===== config.mk =====
export PLATFORM = ihp-sg13g2
export DESIGN_NAME = id_ex_hazard_reg
export DESIGN_NICKNAME = d
export VERILOG_FILES = /design/src/rtl/rv_pipe_pkg.sv /design/src/rtl/load_use_detect.sv /design/src/rtl/id_ex_hazard_reg.sv
export SDC_FILE = /design/constraint.sdc
export NUM_CORES = 1
export LEC_CHECK = 0
export ABC_AREA = 1
export BUFFER_PORTS_ARGS = -buffer_cell sg13g2_buf_4
export CAP_MARGIN = 20
export CORE_UTILIZATION = 54
export DETAILED_ROUTE_END_ITERATION = 6
export PLACE_DENSITY = 0.88
export SYNTH_ARGS = -nofsm -noshare
export SYNTH_HDL_FRONTEND = slang
export SYNTH_HIERARCHICAL = 1
export SYNTH_SLANG_ARGS = --single-unit

===== constraint.sdc =====
create_clock -name clk -period 4.8 [get_ports clk]
set_input_delay 0.96 -clock clk [delete_from_list [all_inputs] [get_ports clk]]
set_output_delay 0.96 -clock clk [all_outputs]
set_load 0.005 [all_outputs]

===== src/rtl/rv_pipe_pkg.sv =====
// rtl/rv_pipe_pkg.sv - shared RV32I pipeline control encoding
// Purpose: packed control word layout, write-back select and ALU op codes,
//   and the all-zero bubble control word used by the pipeline registers.
// Ports: none (package).
package rv_pipe_pkg;

  localparam int ALUOP_W = 4;
  localparam int CTRL_W  = 8 + ALUOP_W;

  // Control word, MSB first: regWEn, memRead, memWrite, branch, jump,
  // aluSrc, wbSel[1:0], aluOp[ALUOP_W-1:0].
  localparam int CTRL_ALUOP_LSB = 0;
  localparam int CTRL_WBSEL_LSB = ALUOP_W;
  localparam int CTRL_ALUSRC    = ALUOP_W + 2;
  localparam int CTRL_JUMP      = ALUOP_W + 3;
  localparam int CTRL_BRANCH    = ALUOP_W + 4;
  localparam int CTRL_MEMWRITE  = ALUOP_W + 5;
  localparam int CTRL_MEMREAD   = ALUOP_W + 6;
  localparam int CTRL_REGWEN    = ALUOP_W + 7;

  localparam logic [1:0] WBSEL_ALU = 2'd0;
  localparam logic [1:0] WBSEL_MEM = 2'd1;
  localparam logic [1:0] WBSEL_PC4 = 2'd2;
  localparam logic [1:0] WBSEL_IMM = 2'd3;

  localparam logic [ALUOP_W-1:0] ALUOP_ADD  = 4'd0;
  localparam logic [ALUOP_W-1:0] ALUOP_SUB  = 4'd1;
  localparam logic [ALUOP_W-1:0] ALUOP_AND  = 4'd2;
  localparam logic [ALUOP_W-1:0] ALUOP_OR   = 4'd3;
  localparam logic [ALUOP_W-1:0] ALUOP_XOR  = 4'd4;
  localparam logic [ALUOP_W-1:0] ALUOP_SLL  = 4'd5;
  localparam logic [ALUOP_W-1:0] ALUOP_SRL  = 4'd6;
  localparam logic [ALUOP_W-1:0] ALUOP_SRA  = 4'd7;
  localparam logic [ALUOP_W-1:0] ALUOP_SLT  = 4'd8;
  localparam logic [ALUOP_W-1:0] ALUOP_SLTU = 4'd9;

  // A bubble must never write a register, store, or redirect the PC.
  localparam logic [CTRL_W-1:0] BUBBLE_CTRL = '0;

endpackage


===== src/rtl/load_use_detect.sv =====
// rtl/load_use_detect.sv - combinational load-use hazard detector
// Purpose: flags when the instruction in ID reads the destination of a
//   load currently in EX, so the front end must stall one cycle.
// Ports:
//   ex_valid, ex_mem_read, ex_rd       EX-stage (ID/EX register) load info
//   id_valid, id_use_rs1, id_use_rs2   ID instruction validity and source usage
//   id_rs1, id_rs2                     ID source register indices
//   hazard                             stall request
module load_use_detect (
  input  logic       ex_valid,
  input  logic       ex_mem_read,
  input  logic [4:0] ex_rd,
  input  logic       id_valid,
  input  logic       id_use_rs1,
  input  logic       id_use_rs2,
  input  logic [4:0] id_rs1,
  input  logic [4:0] id_rs2,
  output logic       hazard
);
  import rv_pipe_pkg::*;

  logic rs1_hit;
  logic rs2_hit;

  assign rs1_hit = id_use_rs1 && (id_rs1 == ex_rd);
  assign rs2_hit = id_use_rs2 && (id_rs2 == ex_rd);

  // x0 is hardwired zero, so a load targeting it never needs a stall.
  assign hazard = ex_valid && ex_mem_read && (ex_rd != 5'd0) &&
                  (rs1_hit || rs2_hit) && id_valid;

endmodule


===== src/rtl/id_ex_hazard_reg.sv =====
// rtl/id_ex_hazard_reg.sv - ID/EX pipeline register with load-use stall control
// Purpose: registers decoded ID fields for EX, inserts bubbles on flush,
//   load-use hazard or invalid ID, freezes on memory hold, drives the
//   PC / IF-ID write enables and counts load-use bubbles.
// Ports:
//   clk, rst_n                         clock, synchronous active-low reset
//   id_*                               decoded ID-stage instruction fields
//   ex_flush                           taken branch/jump in EX, squash ID
//   mem_hold                           data-memory stall, freeze front end
//   IdEx_*                             registered fields presented to EX
//   pc_wEn, IfId_wEn                   front-end write enables
//   loadUseCnt                         load-use bubbles since reset (wraps)
module id_ex_hazard_reg
  import rv_pipe_pkg::*;
#(
  parameter int XLEN    = 32,
  parameter int ALUOP_W = rv_pipe_pkg::ALUOP_W,
  parameter int CNT_W   = 32
) (
  input  logic                 clk,
  input  logic                 rst_n,
  input  logic                 id_valid,
  input  logic [XLEN-1:0]      id_pc,
  input  logic [XLEN-1:0]      id_rs1Data,
  input  logic [XLEN-1:0]      id_rs2Data,
  input  logic [XLEN-1:0]      id_imm,
  input  logic [4:0]           id_regRs1,
  input  logic [4:0]           id_regRs2,
  input  logic [4:0]           id_regRd,
  input  logic                 id_useRs1,
  input  logic                 id_useRs2,
  input  logic [ALUOP_W+7:0]   id_ctrl,
  input  logic                 ex_flush,
  input  logic                 mem_hold,
  output logic                 IdEx_valid,
  output logic [XLEN-1:0]      IdEx_pc,
  output logic [XLEN-1:0]      IdEx_rs1Data,
  output logic [XLEN-1:0]      IdEx_rs2Data,
  output logic [XLEN-1:0]      IdEx_imm,
  output logic [4:0]           IdEx_regRs1,
  output logic [4:0]           IdEx_regRs2,
  output logic [4:0]           IdEx_regRd,
  output logic [ALUOP_W+7:0]   IdEx_ctrl,
  output logic                 pc_wEn,
  output logic                 IfId_wEn,
  output logic [CNT_W-1:0]     loadUseCnt
);

  localparam int CW = ALUOP_W + 8;

  logic hazard;
  logic front_wen;

  load_use_detect u_load_use_detect (
    .ex_valid    (IdEx_valid),
    .ex_mem_read (IdEx_ctrl[CW-2]),
    .ex_rd       (IdEx_regRd),
    .id_valid    (id_valid),
    .id_use_rs1  (id_useRs1),
    .id_use_rs2  (id_useRs2),
    .id_rs1      (id_regRs1),
    .id_rs2      (id_regRs2),
    .hazard      (hazard)
  );

  // Flush redirects the PC, so it must override a stall. Reset also
  // releases the front end since the zeroed register cannot hold a load.
  assign front_wen = !mem_hold && (!rst_n || ex_flush || !hazard);
  assign pc_wEn    = front_wen;
  assign IfId_wEn  = front_wen;

  always_ff @(posedge clk) begin
    if (!rst_n) begin
      IdEx_valid   <= 1'b0;
      IdEx_pc      <= '0;
      IdEx_rs1Data <= '0;
      IdEx_rs2Data <= '0;
      IdEx_imm     <= '0;
      IdEx_regRs1  <= '0;
      IdEx_regRs2  <= '0;
      IdEx_regRd   <= '0;
      IdEx_ctrl    <= '0;
      loadUseCnt   <= '0;
    end else if (mem_hold) begin
      // Whole front pipeline frozen: every register keeps its value.
    end else if (ex_flush || hazard) begin
      IdEx_valid   <= 1'b0;
      IdEx_pc      <= '0;
      IdEx_rs1Data <= '0;
      IdEx_rs2Data <= '0;
      IdEx_imm     <= '0;
      IdEx_regRs1  <= '0;
      IdEx_regRs2  <= '0;
      IdEx_regRd   <= '0;
      IdEx_ctrl    <= '0;
      if (!ex_flush) begin
        loadUseCnt <= loadUseCnt + CNT_W'(1);
      end
    end else begin
      IdEx_valid   <= id_valid;
      IdEx_pc      <= id_pc;
      IdEx_rs1Data <= id_rs1Data;
      IdEx_rs2Data <= id_rs2Data;
      IdEx_imm     <= id_imm;
      IdEx_regRs1  <= id_regRs1;
      IdEx_regRs2  <= id_regRs2;
      IdEx_regRd   <= id_regRd;
      IdEx_ctrl    <= id_valid ? id_ctrl : '0;
    end
  end

endmodule


==> flow_summary.json, run 1 <==
{
  "syn_inst": 869,
  "numClockSinks": 188,
  "max_stage_delay_ns": 0.29,
  "grt_max_degree": 17,
  "nNetsFinal": 1648,
  "drt_iter0_drc": 699,
  "ys_ff_latch": 188,
  "hold_path_end": "loadUseCnt[31]",
  "clk_pin_slew_ns": 0.03,
  "synthTopCellsByArea": "dfrbpq_1, nor2_1, a21oi_1",
  "overflow": 0,
  "dp_hpwl_mm": 33.8,
  "worstSkewPairLatency_ns": 0.38,
  "cts_buffers": 49,
  "fin_ws_ns": 1.71,
  "required_ns": 5.03,
  "wire_per_inst_um": 30.1,
  "path_cells": "buf_4, xor2_1, nor2_1, nand3_1, a21oi_2, inv_1, nor3_2, nand3_1, nor3_2, nand4_1, nor3_2, nand4_1, inv_1, nand2_2, inv_1, nor2_1, nor3_1",
  "antenna_found_initial": 0,
  "wl_metal4_mm": 2.59,
  "dpl-instance-area_um2": 21600,
  "outcome": "finished, violations left",
  "crit_path_end_kind": "flip-flop",
  "cts_resized": 0,
  "critPathLaunch": "id_regRs1[4]",
  "metal3_length_mm": 18.2,
  "synth_top_cell_by_area": "dfrbpq_1",
  "p_total_mw": 4.04,
  "fin_skew_ns": 0.0115,
  "worstSetupPathType": "in -> reg",
  "metal2_length_mm": 24.0,
  "powerDensity_nw_per_um2": 175,
  "max_freq_ghz": 0.324,
  "fin_tns_setup_ns": 0,
  "worst-path-max-fanout": 5,
  "rsz0062_at_grt": "no",
  "cts_setup_buffers": 0,
  "cts_hold_buf": 0,
  "synth-seq-area-share_pct": 61.7,
  "drv_fanout": 1,
  "hp-class": "reg -> reg",
  "synth_cell_types": 26,
  "portBuffers": 351,
  "slowest_stage": "nand4_1",
  "drtAntennaViolNets": 0,
  "antenna_cells": 0,
  "chipHeight_um": 201,
  "syn_to_final_growth_pct": 54.7,
  "worst_pin_slew_ns": 0.281,
  "grt_pass1_wl_mm": 65.6,
  "fin_area_um2": 23100,
  "die_x_um": 201,
  "syn_area_um2": 14900,
  "slew_viol_final": 0,
  "pin_count": 352,
  "cts_tree": "done",
  "slew_headroom_pct": 88.8,
  "fillers": 901,
  "first_pass_iters": 4,
  "fin_crit_sh_pct": 64.4,
  "r2r-start": "IdEx_regRd[4]",
  "num_rows": 43,
  "critPathLaunchType": "input port",
  "gp_congestion": 0.589,
  "coreArea_um2": 26900,
  "cts_buffer_depth": 3,
  "routed_wl_mm": 44.9,
  "taps": 0,
  "violations": "fanout limit",
  "synth_top_area_share_pct": 61.7,
  "setup_violations": 0,
  "cts_max_level": 5,
  "pre_cts_slack_ns": 1.44,
  "hold_violations": 0,
  "multi_input_area_um2": 4990,
  "stdcell_count": 1488,
  "ys_warn_count": 4,
  "route.detailed.drc": 0,
  "hold_start": "loadUseCnt[31]",
  "initial_core_util_pct": 55.5,
  "ir_drop_mv": 3.12,
  "rrSetupSlack_ns": 2.06,
  "p_leak_nw": 462,
  "cap_violations": 0,
  "seqCellArea_um2": 9210,
  "ff2ff_path_depth": 16,
  "grt_usage_pct": 14.5,
  "cp.arrival_ns": 3.32,
  "grt_pass1_vias": 8518,
  "holdPathStages": 1,
  "fin_crit_ns": 3.09,
  "avgSynthCellArea_um2": 17.2,
  "reg2reg_to": "loadUseCnt[24]",
  "dp_cells": 1435,
  "drive_above_1_share_pct": 28.0,
  "root_buffer": "buf_8",
  "viasPerCell": 5.75,
  "dieArea_um2": 40500,
  "via_count": 8552
}
[critical path: cells and delay by family]
kind	cells	cell delay (ns)
buffers and inverters	4	0.30
AO/OA/AOI/OAI	1	0.11
XOR/XNOR	1	0.12
AND/OR/NAND/NOR	11	1.81
[layout by cell type, fill, tap and decap left out, types with 4 or more instances in the layout]
master	n
nor3_1	31
nor3_2	4
nand2_1	27
tiehi	188
a22oi_1	47
nand3_1	7
dfrbpq_1	188
buf_8	33
buf_1	96
buf_4	351
nor2b_1	5
nand2_2	5
nand4_1	6
a21oi_1	116
o21ai_1	111
buf_16	16
inv_1	40
nor2_1	197
[power by group]
| group | internal (mW) | switching, mW | total, mW |
|---|---|---|---|
| Combinational | 0.164 | 0.159 | 0.323 |
| Sequential | 2.20 | 0.0300 | 2.23 |
| Clock | 0.991 | 0.494 | 1.49 |
[per-stage QoR]
stage,util (%),hold WS (ns)
after floorplan,-,0.271
after CTS,85.8,0.298
after global placement,80.1,0.279
after detailed placement,80.1,0.292
after global routing,85.8,0.315
final,85.8,0.300
[per-layer routing]
layer	share of wire, %	GRT usage [%]	vias up
Metal5	0.22	0	-
Metal4	5.8	0.673	16
Metal3	41	20.5	388
Metal2	53	39.0	3995
Metal1	-	-	4153
[registers in the layout (all words and copies together), names as in the netlist]
name,cells
IdEx_ctrl,12
IdEx_imm,32
IdEx_pc,32
IdEx_regRd,5
IdEx_regRs1,5
IdEx_regRs2,5
IdEx_rs1Data,32
IdEx_rs2Data,32
IdEx_valid,1
loadUseCnt,32
[cell families after synthesis]
group | after synthesis | share of synthesized area (%)
and+or+nand+nor | 294 | 15.6
AOI/OAI and AO/OA | 275 | 17.3
other | 1 | 0.0486
xor gates and xnor gates | 5 | 0.486
buffers and inverters | 106 | 4.82
DFF | 188 | 61.7
[worst max-delay path by stage]
stage | endpoint | cells after the start | slack, ns
after global placement | loadUseCnt[29] | 16 | 1.59
after global routing | loadUseCnt[24] | 19 | 1.48
final | loadUseCnt[24] | 17 | 1.71
after floorplan | loadUseCnt[29] | 17 | 2.08
after CTS | loadUseCnt[24] | 17 | 1.77
after detailed placement | loadUseCnt[29] | 16 | 1.44
[layout make-up]
| cell class | count | area share, % |
|---|---|---|
| repair buffers | 447 | 25.1 |
| flip-flops and latches | 188 | 39.9 |
| tie cells | 188 | 5.91 |
| clock buffers | 49 | 6.51 |
| clock inverters | 4 | 0.0943 |
| multi-input cells | 574 | 21.6 |
| inverters | 38 | 0.911 |
[synthesized netlist by cell type]
cell type	number
a21oi_1	116
xnor2_1	2
nand2b_1	2
and4_1	1
buf_1	67
nor3_2	4
tiehi	1
nand2_1	27
and2_1	1
a22oi_1	47
a21oi_2	1
nor4_1	3
nand3_1	7
nor2_1	197
o21ai_1	111
nand2_2	5
inv_2	2
nand4_1	6
nor3_1	31
nor2b_2	3
buf_8	1
nor2b_1	5
nor2_2	2
xor2_1	3
dfrbpq_1	188
inv_1	36
Note: power is estimated with default switching activity, not from simulation.
==> run 2, diff against run 1 <==
--- a/config.mk
+++ b/config.mk
@@ -5,12 +5,12 @@
 export SDC_FILE = /design/constraint.sdc
 export NUM_CORES = 1
 export LEC_CHECK = 0
-export ABC_AREA = 1
+export ABC_AREA = 0
 export BUFFER_PORTS_ARGS = -buffer_cell sg13g2_buf_4
 export CAP_MARGIN = 20
-export CORE_UTILIZATION = 54
+export CORE_UTILIZATION = 44
 export DETAILED_ROUTE_END_ITERATION = 6
-export PLACE_DENSITY = 0.88
+export PLACE_DENSITY = 0.78
 export SYNTH_ARGS = -nofsm -noshare
 export SYNTH_HDL_FRONTEND = slang
 export SYNTH_HIERARCHICAL = 1
==> constraint.sdc (replaced) <==
create_clock -name clk -period 2.55 [get_ports clk]
set_input_delay 0.51 -clock clk [delete_from_list [all_inputs] [get_ports clk]]
set_output_delay 0.51 -clock clk [all_outputs]
set_load 0.005 [all_outputs]
==> run 2 against run 1 <==
The flow still finishes with violations (fanout limit). Register-to-register slack got worse by 1.6 ns. Sequential cell count stayed put. Combinational power rose by 42%. Routed wire length is 18% lower. Critical path type is now reg -> out. Highest routed layer unchanged.
==> flow_summary.json, run 2 <==
{
  "outcome": "finished, violations left",
  "violations": "fanout limit",
  "antenna_found_initial": 0,
  "synth_cell_types": 28,
  "p_int_mw": 6.22,
  "top_layer_used": "Metal5",
  "comb_power_share_pct": 6.2,
  "overflow": 0,
  "dieArea_um2": 46000,
  "p_leak_nw": 790,
  "wire_per_inst_um": 27.5,
  "synth-seq-area-share_pct": 65.1,
  "slew_viol_final": 0,
  "routed_wl_mm": 36.7,
  "yosys_most_used_dff": "dfrbpq_1",
  "cts_max_level": 5,
  "cts_tree": "done",
  "syn_inst": 716,
  "hold_violations": 0,
  "worst-path-max-fanout": 5,
  "layout_common_cells": "buf_4, dfrbpq_1, tiehi",
  "grt_max_degree": 17,
  "drt_iter0_drc": 329,
  "slew_headroom_pct": 87.8,
  "cts_setup_buffers": 0,
  "multi_input_area_um2": 4390,
  "metal2_length_mm": 20.2,
  "worstSkewPairLatency_ns": 0.37,
  "first_pass_iters": 5,
  "rsz0062_at_grt": "no",
  "endpoint": "IfId_wEn",
  "pre_cts_slack_ns": 0.184,
  "hp-class": "reg -> reg",
  "cts_resized": 0,
  "rrSetupSlack_ns": 0.44,
  "synth_most_common_cell": "dfrbpq_1",
  "worstSetupPathType": "reg -> out",
  "wl_metal4_mm": 1.36,
  "drv_fanout": 1,
  "root_buffer": "buf_8",
  "grt_pass1_vias": 7345,
  "syn_to_final_growth_pct": 57.5,
  "fin_ws_ns": 0.407,
  "synth_top_area_share_pct": 65.1,
  "synth_top_cell_by_area": "dfrbpq_1",
  "cts_hold_buf": 0,
  "chipHeight_um": 214,
  "r2r-start": "IdEx_regRd[3]",
  "numClockSinks": 188,
  "antenna_cells": 0,
  "coreArea_um2": 31800,
  "layout_commonest_cell": "buf_4",
  "drive_above_1_share_pct": 30.5,
  "fin_tns_setup_ns": 0,
  "cts_buffers": 49,
  "worst_pin_slew_ns": 0.306,
  "die_x_um": 214,
  "critPathLaunch": "IdEx_regRd[3]",
  "cts_buffer_depth": 3,
  "route.detailed.drc": 0,
  "seqCellArea_um2": 9210,
  "clkPwrFrac_pct": 37.5,
  "ys_ff_latch": 188,
  "grt_pass1_wl_mm": 54.3,
  "required_ns": 2.04,
  "gp_congestion": 0.581,
  "ir_drop_mv": 8.51,
  "taps": 0,
  "ys_warn_count": 4,
  "p_switching_mw": 1.13,
  "seq_power_share_pct": 56.2,
  "synthTopCellsByCount": "dfrbpq_1, nor2_1, a22oi_1, buf_1, xor2_1",
  "fillers": 1408,
  "p_total_mw": 7.35,
  "final_core_util_pct": 70.1,
  "cp.arrival_ns": 1.63,
  "fin_crit_sh_pct": 84.0,
  "syn_area_um2": 14200,
  "viasPerCell": 5.38,
  "nNetsFinal": 1497,
  "max_freq_ghz": 0.467,
  "via_count": 7191,
  "dp_hpwl_mm": 30.3,
  "initial_core_util_pct": 44.5,
  "grt_usage_pct": 10.4,
  "fin_crit_ns": 2.14,
  "fin_skew_ns": 0.00650,
  "clk_pin_slew_ns": 0.03,
  "powerDensity_nw_per_um2": 330,
  "metal3_length_mm": 15.2,
  "reg2reg_to": "loadUseCnt[20]",
  "num_rows": 47,
  "crit_path_end_kind": "primary output",
  "drtAntennaViolNets": 0,
  "switching_share_pct": 15.4,
  "synthTopCellsByArea": "dfrbpq_1, a22oi_1, nor2_1",
  "cap_violations": 0,
  "pin_count": 352,
  "critPathLaunchType": "flip-flop",
  "ff2ff_path_depth": 11,
  "setup_violations": 0,
  "hold_start": "IdEx_rs2Data[9]",
  "avgSynthCellArea_um2": 19.8,
  "portBuffers": 351
}
## run 2: area by class of cell
type / count / share of cell area, %
Clock buffer: 49 / 6.74
Clock inverter: 4 / 0.0976
Inverter: 5 / 0.122
Multi-Input combinational cell: 457 / 19.7
Sequential cell: 188 / 41.3
Tie cell: 188 / 6.12
Timing Repair Buffer: 446 / 26.0
## run 2: kinds of logic (layout without fill, tap and decap cells)
kind of cell / count (synthesis) / in the layout / share of synthesized area (%)
simple gates: 246 / 246 / 14.3
flops: 188 / 188 / 65.1
compound gates: 181 / 181 / 13.6
buf+inv: 70 / 504 / 3.95
xor+xnor: 29 / 29 / 2.97
other cells: 1 / 188 / 0.0513
mux: 1 / 1 / 0.128
## run 2: worst min path at each step
stage | to | slack [ns] | cells after the start
floorplan | IdEx_pc[3] | 0.30 | 2
global placement | IdEx_pc[10] | 0.32 | 2
detailed placement | IdEx_rs2Data[9] | 0.32 | 2
CTS | IdEx_pc[7] | 0.31 | 3
global route | IdEx_imm[23] | 0.30 | 3
finish | IdEx_rs2Data[9] | 0.33 | 2
## run 2: per-layer routing
layer	up-vias	global-route usage, %
Metal2	3286	27.7
Metal1	3753	-
Metal3	150	15.2
Metal5	-	0
Metal4	2	0.163
## run 2: power groups by stage
stage	sequential (mW)	clock (mW)	combinational, mW
after floorplan	4.16	0	0.153
after global placement	4.16	0	0.447
after detailed placement	4.17	0	0.453
after CTS	4.13	2.80	0.456
after global routing	4.14	2.92	0.500
final	4.13	2.76	0.458
## run 2: per-stage QoR
step / instance area (um2) / hold WS (ns) / std cells
3_3_place_gp: 20800 / 0.317 / 1284
6_report: 22300 / 0.328 / 1337
4_1_cts: 22300 / 0.307 / 1337
3_5_place_dp: 20800 / 0.321 / 1284
2_1_floorplan: 15500 / 0.305 / 903
5_1_grt: 22300 / 0.300 / 1337
## run 2: worst max-delay path, stage by stage, from the launching register on
cell	delay [ns]
dfrbpq_1	0.27
xor2_1	0.12
nor4_2	0.16
nand3_1	0.13
a21oi_1	0.16
nand2b_1	0.18
nor2_1	0.08
nor2_1	0.08
buf_4	0.09
==> run 3, diff against run 2 <==
==> constraint.sdc (replaced) <==
create_clock -name clk -period 1.86 [get_ports clk]
set_input_delay 0.372 -clock clk [delete_from_list [all_inputs] [get_ports clk]]
set_output_delay 0.372 -clock clk [all_outputs]
set_load 0.005 [all_outputs]
==> run 3 against run 2 <==
Non-clock buffer count rose by 33. The flow finishes with violations (fanout limit, setup timing). Critical endpoint unchanged. Highest routed layer is now Metal4. Via count up 1.0%. Register-to-register slack got worse by 0.44 ns. Hold slack got worse by 0.14 ns.
==> flow_summary.json, run 3 (synthesized netlist as in run 2, its figures left out) <==
{
  "outcome": "finished, violations left",
  "violations": "fanout limit, setup timing",
  "max_stage_delay_ns": 0.21,
  "slew_headroom_pct": 85.7,
  "critPathLaunchType": "flip-flop",
  "root_buffer": "buf_8",
  "route.detailed.drc": 0,
  "grt_pass1_wl_mm": 55.3,
  "ir_drop_mv": 6.50,
  "routed_wl_mm": 37.4,
  "portBuffers": 351,
  "worstSetupPathType": "reg -> out",
  "die_x_um": 214,
  "drv_fanout": 1,
  "rrSetupSlack_ns": 0,
  "slew_viol_final": 0,
  "fin_skew_ns": 0.00563,
  "cts_buffers": 49,
  "worst_pin_slew_ns": 0.357,
  "clk_pin_slew_ns": 0.03,
  "required_ns": 1.49,
  "cts_tree": "done",
  "wire_per_inst_um": 27.3,
  "crit_path_end_kind": "primary output",
  "cts_max_level": 5,
  "max_freq_ghz": 0.514,
  "rsz0062_at_grt": "yes",
  "cts_buffer_depth": 3,
  "viasPerCell": 5.30,
  "drt_iter0_drc": 409,
  "fin_ws_ns": -0.0856,
  "hold_violations": 0,
  "antenna_found_initial": 0,
  "powerDensity_nw_per_um2": 446,
  "initial_core_util_pct": 44.5,
  "fin_crit_sh_pct": 105,
  "cp.arrival_ns": 1.57,
  "dp_hpwl_mm": 30.4,
  "fillers": 1429,
  "fin_area_um2": 22700,
  "drive_above_1_share_pct": 32.2,
  "fin_hold_ws_ns": 0.190,
  "syn_to_final_growth_pct": 60.2,
  "gp_congestion": 0.585,
  "pre_cts_slack_ns": -0.287,
  "dpl-instance-area_um2": 21000,
  "pin_count": 352,
  "layout_commonest_cell": "buf_4",
  "p_leak_nw": 767,
  "taps": 0,
  "grt_usage_pct": 10.6,
  "dieArea_um2": 46000,
  "worst-path-max-fanout": 3,
  "cap_violations": 0,
  "numClockSinks": 188,
  "grt_pass1_vias": 7402,
  "path_cells": "buf_8, xor2_1, nor4_2, nand3_1, a21oi_2, buf_2, nand2b_1, buf_2, nor2_2, nor2_2, buf_4",
  "setup_violations": 2,
  "cts_hold_buf": 0,
  "chipHeight_um": 214,
  "slowest_stage": "dfrbpq_2",
  "layout_common_cells": "buf_4, tiehi, dfrbpq_1",
  "drtAntennaViolNets": 0,
  "hp-class": "in -> reg",
  "via_count": 7263,
  "coreArea_um2": 31800,
  "nNetsFinal": 1530,
  "first_pass_iters": 5,
  "overflow": 0,
  "num_rows": 47,
  "grt_max_degree": 17,
  "worstSkewPairLatency_ns": 0.37,
  "antenna_cells": 0,
  "fin_crit_ns": 1.95
}
[run 3: cell count changes in the layout (fill, tap and decap cells not counted), moves of 3 or more]
| cell | previous run | this run |
|---|---|---|
| dfrbpq_1 | 188 | 184 |
| buf_4 | 351 | 357 |
| a21oi_1 | 13 | 10 |
| buf_2 | 2 | 16 |
| buf_1 | 93 | 104 |
| a21oi_2 | 1 | 4 |
| dfrbpq_2 | 0 | 4 |
[run 3: worst max-delay path: cells and delay by family (launching register included)]
family / cells / cell delay (ns)
flip-flops: 1 / 0.21
AO/OA/AOI/OAI: 1 / 0.10
AND/OR/NAND/NOR: 5 / 0.44
XOR/XNOR: 1 / 0.10
buffers and inverters: 4 / 0.37
[run 3: metrics by stage]
step	power, mW	util, %	instances	TNS [ns]
after CTS	10.2	71.0	1366	-2.88
after global routing	10.4	71.3	1370	-2.13
after floorplan	5.91	-	903	0
after detailed placement	6.35	66.0	1305	-33.30
after global placement	6.34	66.0	1305	-13.01
final	10.1	71.3	1370	-0.170
[run 3: timing repair]
action,CTS,global route
pin swaps,11,10
setup buffers,11,5
gates resized for setup,9,11
endpoints found under the setup margin,145,179
[run 3: layout make-up]
cell class	instances	area, um2	area share, %
inverter	5	27.2	0.120
sequential	188	9220	40.6
tie	188	1360	6.02
multi-input combinational	457	4420	19.5
clock inverter	4	21.8	0.0960
timing repair buffer	479	6130	27.0
clock buffer	49	1500	6.63
[run 3: final timing paths]
kind                       from              to  cells after the start
setup / recovery  IdEx_regRd[4]        IfId_wEn                     11
hold / removal       id_ctrl[3]    IdEx_ctrl[3]                      3
setup reg to reg  IdEx_regRd[4]  loadUseCnt[20]                     14
hold reg to reg      IdEx_pc[3]      IdEx_pc[3]                      2
[run 3: power by group]
group	total [mW]	internal, mW	switching [mW]
registers	5.67	5.62	0.0459
clock network	3.79	2.56	1.24
logic	0.647	0.359	0.288
[run 3: routing by layer]
layer	up-vias	track usage, %	wire length, um
Metal5	-	0	0
Metal4	0	0.337	1040
Metal3	115	15.4	15400
Metal2	3329	28.1	20900
Metal1	3819	-	-
